--- src/rtl/exception_ctrl.sv ---
// exception_ctrl
// Exception controller for the single-cycle LEGv8 core. It takes invalid-opcode
// exceptions (and, optionally, external interrupts), redirects the PC to the
// handler vector, and owns ELR/ESR. It also returns from the handler on ERET.
//
// Optional feature: define EXC_EXTIRQ_EN to enable the external interrupt path
// (irq_pend register, ExtIAck). Without it, ExtIRQ is ignored and ExtIAck is 0.
//
// Ports:
//   clk, reset           clock; synchronous active-high reset
//   InstrValid, PC_dec   decode-stage valid flag and PC
//   NotAnInstr, EStatus  invalid-opcode flag and status code from the decoder
//   ERet                 ERET flag from the decoder
//   ExtIRQ               level-sensitive external interrupt request
//   Exc, ExcAddr         one-cycle take-exception pulse, handler vector
//   ERetTaken, RetAddr   one-cycle return pulse, return address (= ELR)
//   ELR, ESR             exception link / syndrome registers
//   ExtIAck              one-cycle interrupt acknowledge
//   InHandler, Halt      handler-active flag, sticky fatal-nesting flag
//   dbg_state_o          current FSM state, for observation only
//
// Handshake: there is no back-pressure. A decoder request counts only in a
// cycle where InstrValid=1 and is sampled on the rising edge that ends that
// cycle. Every output is a function of registered state only.
module exception_ctrl #(
  parameter int          N          = 64,
  parameter logic [N-1:0] EXC_VECTOR = N'('hD8)
) (
  input  logic         clk,
  input  logic         reset,
  input  logic         InstrValid,
  input  logic [N-1:0] PC_dec,
  input  logic         NotAnInstr,
  input  logic [3:0]   EStatus,
  input  logic         ERet,
  input  logic         ExtIRQ,
  output logic         Exc,
  output logic [N-1:0] ExcAddr,
  output logic         ERetTaken,
  output logic [N-1:0] RetAddr,
  output logic [N-1:0] ELR,
  output logic [3:0]   ESR,
  output logic         ExtIAck,
  output logic         InHandler,
  output logic         Halt,
  output logic [2:0]   dbg_state_o
);

  typedef enum logic [2:0] {
    S_IDLE    = 3'd0,
    S_TAKE    = 3'd1,
    S_HANDLER = 3'd2,
    S_RET     = 3'd3,
    S_HALT    = 3'd4
  } state_t;

  state_t       state_q, state_d;
  logic [N-1:0] elr_q, elr_d;
  logic [3:0]   esr_q, esr_d;

`ifdef EXC_EXTIRQ_EN
  logic irq_pend_q, irq_pend_d;
  // 1 = the exception in flight was caused by an interrupt
  logic cause_irq_q, cause_irq_d;
`else
  logic unused_extirq;
  assign unused_extirq = ExtIRQ;
`endif

  always_comb begin
    state_d = state_q;
    elr_d   = elr_q;
    esr_d   = esr_q;
`ifdef EXC_EXTIRQ_EN
    cause_irq_d = cause_irq_q;
    irq_pend_d  = irq_pend_q;
    if (ExtIRQ && state_q != S_HALT) irq_pend_d = 1'b1;
    // Acknowledging the interrupt consumes the pending flag; clear beats set.
    if (state_q == S_TAKE && cause_irq_q) irq_pend_d = 1'b0;
`endif
    case (state_q)
      S_IDLE: begin
        if (InstrValid) begin
          if (NotAnInstr) begin
            esr_d   = EStatus;
            elr_d   = PC_dec;
            state_d = S_TAKE;
`ifdef EXC_EXTIRQ_EN
            cause_irq_d = 1'b0;
          end else if (irq_pend_q) begin
            // The decoded instruction is squashed and re-executed on return.
            esr_d       = 4'b0001;
            elr_d       = PC_dec;
            cause_irq_d = 1'b1;
            state_d     = S_TAKE;
`endif
          end
          // ERET outside a handler is ignored.
        end
      end
      S_TAKE:    state_d = S_HANDLER;
      S_HANDLER: begin
        if (InstrValid) begin
          if (NotAnInstr)  state_d = S_HALT;
          else if (ERet)   state_d = S_RET;
        end
      end
      S_RET:     state_d = S_IDLE;
      S_HALT:    state_d = S_HALT;
      default:   state_d = S_IDLE;
    endcase
  end

  always_ff @(posedge clk) begin
    if (reset) begin
      state_q <= S_IDLE;
      elr_q   <= '0;
      esr_q   <= '0;
`ifdef EXC_EXTIRQ_EN
      irq_pend_q  <= 1'b0;
      cause_irq_q <= 1'b0;
`endif
    end else begin
      state_q <= state_d;
      elr_q   <= elr_d;
      esr_q   <= esr_d;
`ifdef EXC_EXTIRQ_EN
      irq_pend_q  <= irq_pend_d;
      cause_irq_q <= cause_irq_d;
`endif
    end
  end

  assign Exc         = (state_q == S_TAKE);
  assign ExcAddr     = EXC_VECTOR;
  assign ERetTaken   = (state_q == S_RET);
  assign RetAddr     = elr_q;
  assign ELR         = elr_q;
  assign ESR         = esr_q;
  assign InHandler   = (state_q == S_HANDLER);
  assign Halt        = (state_q == S_HALT);
  assign dbg_state_o = state_q;
`ifdef EXC_EXTIRQ_EN
  assign ExtIAck     = (state_q == S_TAKE) && cause_irq_q;
`else
  assign ExtIAck     = 1'b0;
`endif

endmodule
--- config.mk ---
export PLATFORM = ihp-sg13g2
export DESIGN_NAME = exception_ctrl
export DESIGN_NICKNAME = d
export VERILOG_FILES = /design/src/rtl/exception_ctrl.sv
export SDC_FILE = /design/constraint.sdc
export NUM_CORES = 1
export LEC_CHECK = 0
export BUFFER_PORTS_ARGS = -buffer_cell sg13g2_buf_1
export CAP_MARGIN = 30
export CORE_MARGIN = 17
export CORE_UTILIZATION = 45
export CTS_CLUSTER_DIAMETER = 40
export DETAILED_ROUTE_END_ITERATION = 12
export PLACE_DENSITY = 0.88
export RECOVER_POWER = 100
export SLEW_MARGIN = 20
export SYNTH_ARGS = -nofsm -noshare
export SYNTH_HDL_FRONTEND = slang
export SYNTH_SLANG_ARGS = --single-unit
--- constraint.sdc ---
create_clock -name clk -period 1.4 [get_ports clk]
set_input_delay 0.07 -clock clk [delete_from_list [all_inputs] [get_ports clk]]
set_output_delay 0.07 -clock clk [all_outputs]
set_load 0.01 [all_outputs]
==> results_dict.tcl, run 1 <==
set metrics [dict create \
    outcome "finished with violations" \
    violations "max-fanout violations" \
    synth_warnings 1 \
    slew-limit-headroom 0.907 \
    r2r_cells 4 \
    ctsHtreeMaxLevel 4 \
    cts_tree "done" \
    die_w_microns 161 \
    insertedDiodeCount 0 \
    cp_cell_sequence "dlygate4sd3_1, buf_1, nand2_1, nor4_2, buf_1, buf_1, mux2_1" \
    r2r_end "ELR[29]" \
    p_seq_frac 0.578 \
    setup.worst_path.start_class "input pin" \
    crit_family "buffers and inverters" \
    cts_buffer_depth 2 \
    worstSkewPairLatency_ns 0.33 \
    powerDensity_nw_per_um2 487 \
    clock.fmax_ghz 0.838 \
    coreArea_sq_um 15800 \
    min_period_ns 1.19 \
    netlist.area_leader.share 0.477 \
    syn_area_sq_um 7290 \
    swShare 0.186 \
    ys_seq_area_frac 0.477 \
    ant_nets 0 \
    tns_ns 0 \
    ir_worst_vdd_mv 7.71 \
    criticalPathCategory "in -> reg" \
    rsz0062_at_grt "no" \
    tightest_slew_ns 0.233 \
    path_clk_slew_ns 0.03 \
    maxSlewViolCount 0 \
    synth_cell_types 19 \
    reg2reg_from "dbg_state_o[2]" \
    synthFlopType "dfrbpq_1" \
    firstDrtPassIters 4 \
    drv_fanout 1 \
    cp_num_cells 7 \
    core.rowCount 33 \
    start_util 0.461 \
    power_switching_uw 939 \
    dp_cells 679 \
    wire_per_inst_microns 25.5 \
    drive_above_1_share 0.0275 \
    syn_area_per_cell_sq_um 16.2 \
    end_kind "flop" \
    viasPerCell 4.60 \
    period_share 0.852 \
    critical-path-slowest-cell "dlygate4sd3_1" \
    yosys-top-cells-area "dfrbpq_1 (48%), mux2_1 (17%), nor2b_1 (17%)" \
    slowest_delay_ns 0.35 \
    maxCapViolCount 0 \
    root_buffer "buf_4" \
    critical_path.most_common_cell "buf_1" \
    remaining_drc_errors 0 \
    r2r_slack_ns 0.23 \
    grt_max_degree 17 \
    ys_top_cells_by_count "buf_1 (150), nor2b_1 (138), dfrbpq_1 (71), mux2_1 (69), nor3_1 (4)" \
    p_leak_uw 0.419 \
    syn2layout_area_growth_pct 42.4 \
    layout.nets 832 \
    floorplan.die_area_sq_um 26000 \
    wl_mm 19.5 \
    crit_buf_inv 4 \
    synthesis.instances 450 \
    via_count 3522 \
    place_hpwl_mm 14.2 \
    worstSetupEndpoint "ELR[29]" \
    io-pin-count 278 \
    first_global_vias 3605 \
    synth-seq-cells 71 \
    drtIter0Drc 196 \
    die_h_microns 161 \
    internal-power_uw 4120 \
    combinationalPowerShare 0.135 \
    pwr-share-clk 0.287 \
    critPathLaunch "NotAnInstr" \
    holdCritPathClass "in -> reg" \
    cts_resized 0 \
    grt.total_usage 0.0967 \
    finalSetupViolCount 0 \
    grt_pass1_wl_mm 28.0 \
    gp_congestion 0.595 \
    critPathMaxFanout 8 \
    synth_top_cell_by_area "dfrbpq_1" \
    finClkSkew_ns 0.00279 \
    antenna_found_initial 0 \
    clock_sinks 71 \
    io_buffers 211 \
    cts_buffers 17 \
    synthMostInstantiatedCell "buf_1" \
    worstPathArrival_ns 1.40 \
    fin_cells 765 \
    num_tap_cells 0 \
    critical_path_required_ns 1.61 \
    grt_overflow_total 0 \
    hold_viol_final 0 \
]
[power by group through the flow]
| stage | clock network, uW | logic, uW | registers, uW |
|---|---|---|---|
| 2_1_floorplan | 0 | 403 | 2960 |
| 3_3_place_gp | 0 | 542 | 2940 |
| 3_5_place_dp | 0 | 555 | 2950 |
| 4_1_cts | 1480 | 655 | 2920 |
| 5_1_grt | 1580 | 738 | 2930 |
| 6_report | 1450 | 684 | 2920 |
[layout by cell type (no fill, tap or decap), drive strengths merged]
cell type	instances
nor4	1
tiehi	75
nand2b	1
dfrbpq	71
nor3	4
buf	265
nor2b	138
nand2	1
and2	1
dlygate4sd3	60
a21oi	2
nor2	1
and3	1
nand3	1
nand3b	2
inv	11
mux2	69
tielo	61
[kinds of logic (layout without fill, tap and decap cells)]
| family | after synthesis | in the layout | synth area share |
|---|---|---|---|
| and+or+nand+nor | 151 | 151 | 0.191 |
| DFF | 71 | 71 | 0.477 |
| buffers and inverters | 155 | 336 | 0.156 |
| other | 2 | 136 | 0.00199 |
| muxes | 69 | 69 | 0.172 |
| AOI/OAI and AO/OA | 2 | 2 | 0.00249 |
[layer usage]
| metal | wire [microns] | global-route usage | share of wire |
|---|---|---|---|
| Metal5 | 9 | 0 | 0.00046 |
| Metal4 | 562 | 0.00209 | 0.029 |
| Metal3 | 7900 | 0.140 | 0.41 |
| Metal2 | 11000 | 0.259 | 0.57 |
[worst reg2reg max path, stage by stage, from the launching register on]
cell and delay, ns:
dfrbpq_1 0.23, nor4_2 0.17, buf_1 0.19, buf_1 0.26, mux2_1 0.22
[timing repair]
action | in CTS | in global routing
endpoints found under the hold margin | 53 | 4
hold buffers | 56 | 4
setup buffers | 0 | 0
endpoints found under the setup margin | 0 | 0
[area by class of cell]
type,count,area (sq um)
fillers,736,5430
flip-flops and latches,71,3480
repair buffers,308,2810
multi-input cells,222,2660
tie cells,136,987
clock buffers,17,392
clock inverters,9,49.0
inverters,2,10.9
[per-stage QoR]
| stage | instance area (sq um) | hold WS, ns | total power [uW] | setup WS [ns] | utilization |
|---|---|---|---|---|---|
| detailed placement | 8970 | 0.252 | 3500 | 0.277 | 0.567 |
| floorplan | 8260 | 0.162 | 3360 | 0.342 | - |
| finish | 10400 | 0.0105 | 5060 | 0.207 | 0.657 |
| CTS | 10300 | 0.000195 | 5060 | 0.265 | 0.653 |
| global route | 10400 | -0.00448 | 5250 | 0.126 | 0.657 |
| global placement | 8970 | 0.254 | 3490 | 0.289 | 0.567 |
[sequential cells by signal (all words and copies together) (netlist names)]
register and flops:
dbg_state_o 3, ESR 4, ELR 64
[worst min-delay path by stage]
| stage | slack, ns | from | to | cells past startpoint |
|---|---|---|---|---|
| after global placement | 0.25 | ERet | dbg_state_o[0] | 3 |
| after CTS | 0.0002 | PC_dec[58] | ELR[58] | 3 |
| after floorplan | 0.16 | InstrValid | dbg_state_o[0] | 2 |
| after global routing | -0.004 | PC_dec[11] | ELR[11] | 3 |
| after detailed placement | 0.25 | ERet | dbg_state_o[0] | 3 |
| final | 0.01 | PC_dec[25] | ELR[25] | 3 |
Note: power is estimated with default switching activity, not from simulation.
==> run 2, diff against run 1 <==
--- a/config.mk
+++ b/config.mk
@@ -5,13 +5,14 @@
 export SDC_FILE = /design/constraint.sdc
 export NUM_CORES = 1
 export LEC_CHECK = 0
+export ABC_AREA = 1
 export BUFFER_PORTS_ARGS = -buffer_cell sg13g2_buf_1
 export CAP_MARGIN = 30
 export CORE_MARGIN = 17
 export CORE_UTILIZATION = 45
 export CTS_CLUSTER_DIAMETER = 40
 export DETAILED_ROUTE_END_ITERATION = 12
-export PLACE_DENSITY = 0.88
+export PLACE_DENSITY = 0.89
 export RECOVER_POWER = 100
 export SLEW_MARGIN = 20
 export SYNTH_ARGS = -nofsm -noshare
==> results_dict.tcl, run 2 <==
set metrics [dict create \
    outcome "finished with violations" \
    violations "max-fanout violations" \
    finClkSkew_ns 0.00350 \
    synthMostInstantiatedCell "buf_1" \
    criticalPathCategory "reg -> reg" \
    synth_cell_types 20 \
    fin_area_sq_um 9950 \
    critPathMaxFanout 8 \
    r2r_slack_ns 0.21 \
    ys_top_cells_by_count "buf_1 (137), nor2_1 (98), dfrbpq_1 (71), nor3_1 (52), nor2_2 (40)" \
    num-fill-cells 729 \
    synth-seq-cells 71 \
    netlist.area_leader.share 0.497 \
    setup.worst_path.start_class "flop" \
    layout.nets 850 \
    worstSkewPairLatency_ns 0.33 \
    viasPerCell 4.71 \
    synthesis.instances 458 \
    grt_overflow_total 0 \
    period_share 0.852 \
    via_count 3686 \
    drv_fanout 1 \
    final_common_cell "buf_1" \
    internal-power_uw 4360 \
    slew-limit-headroom 0.897 \
    io_buffers 211 \
    combinationalPowerShare 0.187 \
    multiInputGateArea_sq_um 2030 \
    cts_hold_buffers 70 \
    place_hpwl_mm 14.8 \
    syn_area_per_cell_sq_um 15.3 \
    min_period_ns 1.19 \
    dpl_cell_area_sq_um 8440 \
    power_switching_uw 1320 \
    drtIter0Drc 215 \
    synth_warnings 1 \
    largest_reg_flops 64 \
    tightest_slew_ns 0.258 \
    holdCritPathClass "in -> reg" \
    p_leak_uw 0.386 \
    insertedDiodeCount 0 \
    wl_mm 20.2 \
    firstDrtPassIters 4 \
    synthFlopType "dfrbpq_1" \
    first_global_vias 3763 \
    cts_buffers 17 \
    wire_per_inst_microns 25.9 \
    remaining_drc_errors 0 \
    reg2reg_from "dbg_state_o[0]" \
    worst_slack_ns 0.207 \
    p_seq_frac 0.558 \
    ys_seq_area_frac 0.497 \
    maxSlewViolCount 0 \
    final_util 0.662 \
    ant_nets 0 \
    io-pin-count 278 \
    swShare 0.233 \
    die_w_microns 159 \
    floorplan.die_area_sq_um 25200 \
    coreArea_sq_um 15000 \
    die_h_microns 159 \
    core.rowCount 32 \
    maxCapViolCount 0 \
    clock.fmax_ghz 0.838 \
    critical_path_required_ns 1.60 \
    grt_pass1_wl_mm 30.1 \
    clock_sinks 71 \
    worstPathArrival_ns 1.39 \
    tns_ns 0 \
    path_clk_slew_ns 0.03 \
    gp_congestion 0.599 \
    drive_above_1_share 0.0881 \
    syn_area_sq_um 6990 \
    place_ws_ns 0.283 \
    syn2layout_area_growth_pct 42.3 \
    num_tap_cells 0 \
    hp-start "ERet" \
    cts_tree "done" \
    final_cell_mix "buf_1 (241), nor2_1 (115), tiehi (75)" \
    critPathLaunch "dbg_state_o[0]" \
    holdWs_ns 0.0719 \
    seq_area_sq_um 3480 \
    ir_worst_vdd_mv 10.1 \
    grt_max_degree 17 \
    rsz0062_at_grt "no" \
    cts_resized 0 \
    cts_buffer_depth 2 \
    grt.total_usage 0.107 \
    postCtsSetupBuffers 0 \
    synth_top_cell_by_area "dfrbpq_1" \
    powerDensity_nw_per_um2 571 \
    yosys-top-cells-area "dfrbpq_1 (50%), buf_1 (14%), nor2_1 (10%)" \
    antenna_found_initial 0 \
    start_util 0.465 \
    pwr-share-clk 0.255 \
    ctsHtreeMaxLevel 4 \
    root_buffer "buf_4" \
    end_kind "flop" \
    hold_viol_final 0 \
    finalSetupViolCount 0 \
]
run 2: cell count changes in the layout (fill, tap and decap cells not counted), moves of 5 or more:
cell | previous run | this run
dlygate4sd3_1 | 60 | 70
inv_1 | 11 | 16
mux2_1 | 69 | 0
nor2_1 | 1 | 115
nor2_2 | 0 | 23
nor2b_1 | 138 | 0
nor3_1 | 4 | 52
nor3_2 | 0 | 21
run 2: path summary, 6_finish.rpt:
kind	end	cells past startpoint
max	ELR[31]	6
min	dbg_state_o[1]	5
max reg2reg	ELR[31]	6
min reg2reg	ESR[3]	2
run 2: cells by family after synthesis:
kind of cell           count (synthesis)  synth area share
AO/OA/AOI/OAI                          3           0.00389
other                                  2           0.00208
buffers and inverters                160             0.202
flip-flops                            71             0.497
AND/OR/NAND/NOR                      222             0.295
run 2: cell type report:
type | instances | area share
flip-flops and latches | 71 | 0.350
repair buffers | 317 | 0.298
multi-input cells | 225 | 0.204
tie cells | 136 | 0.0992
clock buffers | 17 | 0.0394
inverters | 8 | 0.00565
clock inverters | 9 | 0.00492
run 2: critical path, cell delays in order (launching register included):
cell and delay (ns):
dfrbpq_1 0.23, nor3_2 0.13, nand2_2 0.15, buf_1 0.20
buf_2 0.16, nor2_1 0.11, nor3_2 0.07
run 2: per-stage QoR:
stage | std cells | power (uW)
global route | 783 | 5930
global placement | 687 | 4070
CTS | 783 | 5690
finish | 783 | 5680
floorplan | 592 | 3870
detailed placement | 687 | 4110
run 2: power groups by stage:
stage               sequential [uW]  clock, uW  combinational [uW]
floorplan                      3210          0                 653
global placement               3170          0                 895
detailed placement             3190          0                 925
CTS                            3160       1480                1050
global route                   3180       1580                1170
finish                         3170       1450                1060
run 2: layer usage:
layer | vias to the layer above | routed length, microns | GRT usage
Metal4 | 0 | 608 | 0.00410
Metal5 | - | 0 | 0
Metal2 | 1692 | 11900 | 0.298
Metal3 | 99 | 7760 | 0.144
Metal1 | 1895 | - | -
==> run 3, diff against run 2 <==
--- a/config.mk
+++ b/config.mk
@@ -5,14 +5,13 @@
 export SDC_FILE = /design/constraint.sdc
 export NUM_CORES = 1
 export LEC_CHECK = 0
-export ABC_AREA = 1
-export BUFFER_PORTS_ARGS = -buffer_cell sg13g2_buf_1
+export BUFFER_PORTS_ARGS = -buffer_cell sg13g2_buf_4
 export CAP_MARGIN = 30
 export CORE_MARGIN = 17
 export CORE_UTILIZATION = 45
 export CTS_CLUSTER_DIAMETER = 40
 export DETAILED_ROUTE_END_ITERATION = 12
-export PLACE_DENSITY = 0.89
+export PLACE_DENSITY = 0.88
 export RECOVER_POWER = 100
 export SLEW_MARGIN = 20
 export SYNTH_ARGS = -nofsm -noshare
==> results_dict.tcl, run 3 (same netlist as run 1, synthesis figures left out) <==
set metrics [dict create \
    p_seq_frac 0.563 \
    grtUsagemetal2 0.265 \
    worstSetupEndpoint "ELR[22]" \
    place_hpwl_mm 15.3 \
    antenna_found_initial 0 \
    critPathLaunch "InstrValid" \
    wire_per_inst_microns 27.0 \
    power_switching_uw 952 \
    drv_fanout 1 \
    gp_congestion 0.591 \
    grt_max_degree 17 \
    start_util 0.461 \
    end_kind "flop" \
    powerDensity_nw_per_um2 449 \
    setup.worst_path.start_class "input pin" \
    p_leak_uw 0.367 \
    firstDrtPassIters 4 \
    holdWs_ns 0.0111 \
    final_cell_mix "nor2b_1 (138), dlygate4sd2_1 (89), buf_1 (84)" \
    r2r_end "ELR[22]" \
    reg2reg_from "dbg_state_o[2]" \
    slowest_delay_ns 0.37 \
    busiest_layer "Metal2" \
    clock.fmax_ghz 0.803 \
    critical-path-slowest-cell "dlygate4sd3_1" \
    clock_sinks 71 \
    first_global_vias 3598 \
    violations "max-fanout violations" \
    num_tap_cells 0 \
    grtUsagemetal4 0 \
    critPathMaxFanout 8 \
    finalSetupViolCount 0 \
    cts_buffer_depth 2 \
    criticalPathCategory "in -> reg" \
    critical_path_required_ns 1.60 \
    insertedDiodeCount 0 \
    combinationalPowerShare 0.158 \
    internal-power_uw 4240 \
    die_h_microns 161 \
    syn2layout_area_growth_pct 58.9 \
    tns_ns 0 \
    num-fill-cells 649 \
    outcome "finished with violations" \
    tightest_slew_ns 0.223 \
    metal3_usage 0.147 \
    io-pin-count 278 \
    hold_viol_final 0 \
    core.rowCount 33 \
    cts_buffers 17 \
    drtIter0Drc 165 \
    slew-limit-headroom 0.911 \
    maxSlewViolCount 0 \
    root_buffer "buf_4" \
    dp_cells 682 \
    drive_above_1_share 0.125 \
    worstSkewPairLatency_ns 0.32 \
    wl_mm 20.7 \
    ctsHtreeMaxLevel 4 \
    io_buffers 211 \
    coreArea_sq_um 15800 \
    final_common_cell "nor2b_1" \
    grt.total_usage 0.0997 \
    swShare 0.183 \
    path_clk_slew_ns 0.03 \
    finClkSkew_ns 0.00225 \
    largest_reg_flops 64 \
    floorplan.die_area_sq_um 26000 \
    ant_nets 0 \
    cts_tree "done" \
    r2r_slack_ns 0.19 \
    layout.nets 835 \
    cp_cell_sequence "dlygate4sd3_1, buf_4, nand2_1, nor4_2, buf_1, buf_8, buf_2, mux2_1" \
    holdCritPathClass "in -> reg" \
    viasPerCell 4.47 \
    via_count 3432 \
    pwr-share-clk 0.279 \
    ir_worst_vdd_mv 7.84 \
    maxCapViolCount 0 \
    r2r_cells 5 \
    die_w_microns 161 \
    min_period_ns 1.24 \
    worstPathArrival_ns 1.45 \
    grt_pass1_wl_mm 28.9 \
    period_share 0.889 \
    rsz0062_at_grt "no" \
    remaining_drc_errors 0 \
    postCtsSetupBuffers 0 \
    grt_overflow_total 0 \
    fin_cells 768 \
]
-- run 3: cell types whose count changed in the layout (fill, tap and decap cells not counted), moves of 3 or more --
cell           previous run  this run
buf_1                   241        84
nor2b_1                   0       138
nor2_1                  115         1
dlygate4sd2_1             0        89
buf_4                     1        75
mux2_1                    0        69
nor3_1                   52         4
nor2_2                   23         0
nor3_2                   21         0
dlygate4sd3_1            70        60
inv_1                    16        11
nand2_1                   4         1
nand3_1                   4         1
-- run 3: layer usage --
layer   routed length [microns]  share of wire
Metal5                        0              0
Metal4                      292          0.014
Metal3                     8350           0.40
Metal2                    12100           0.58
-- run 3: worst min-delay path by stage --
stage	startpoint	endpoint	slack, ns	cells after the start
6_report	PC_dec[55]	ELR[55]	0.01	3
5_1_grt	PC_dec[55]	ELR[55]	0.0005	3
4_1_cts	PC_dec[6]	ELR[6]	0.0001	3
3_5_place_dp	InstrValid	dbg_state_o[0]	0.25	3
3_3_place_gp	InstrValid	dbg_state_o[0]	0.24	3
2_1_floorplan	InstrValid	dbg_state_o[0]	0.16	2
-- run 3: area by class of cell --
class | count | area (sq um) | area share
clock buffer | 17 | 392 | 0.0338
timing repair buffer | 311 | 4010 | 0.346
sequential | 71 | 3480 | 0.300
tie | 136 | 987 | 0.0852
inverter | 2 | 10.9 | 0.000940
multi-input combinational | 222 | 2660 | 0.230
clock inverter | 9 | 49.0 | 0.00423
-- run 3: timing repair --
| action | in CTS | in global routing |
|---|---|---|
| endpoints found under the hold margin | 42 | 17 |
| gates resized for setup | 0 | 0 |
| hold buffers | 43 | 17 |
-- run 3: critical path: cells and delay by family --
kind / cells / cell delay (ns)
buffers and inverters: 5 / 0.92
multiplexers: 1 / 0.19
AND/OR/NAND/NOR: 2 / 0.26
-- run 3: metrics by stage --
stage | cell area [sq um] | worst slack (ns) | util | power [uW]
final | 11600 | 0.155 | 0.733 | 5200
after global routing | 11600 | 0.0757 | 0.733 | 5380
after CTS | 11700 | 0.175 | 0.738 | 5250
after detailed placement | 10500 | 0.187 | 0.666 | 3710
after global placement | 10500 | 0.205 | 0.666 | 3690
after floorplan | 8260 | 0.342 | - | 3360
-- run 3: power groups by stage --
stage               registers, uW  logic (uW)  clock network (uW)
finish                       2920         821                1450
CTS                          2940         829                1480
detailed placement           2960         749                   0
global route                 2930         879                1570
floorplan                    2960         403                   0
global placement             2960         733                   0
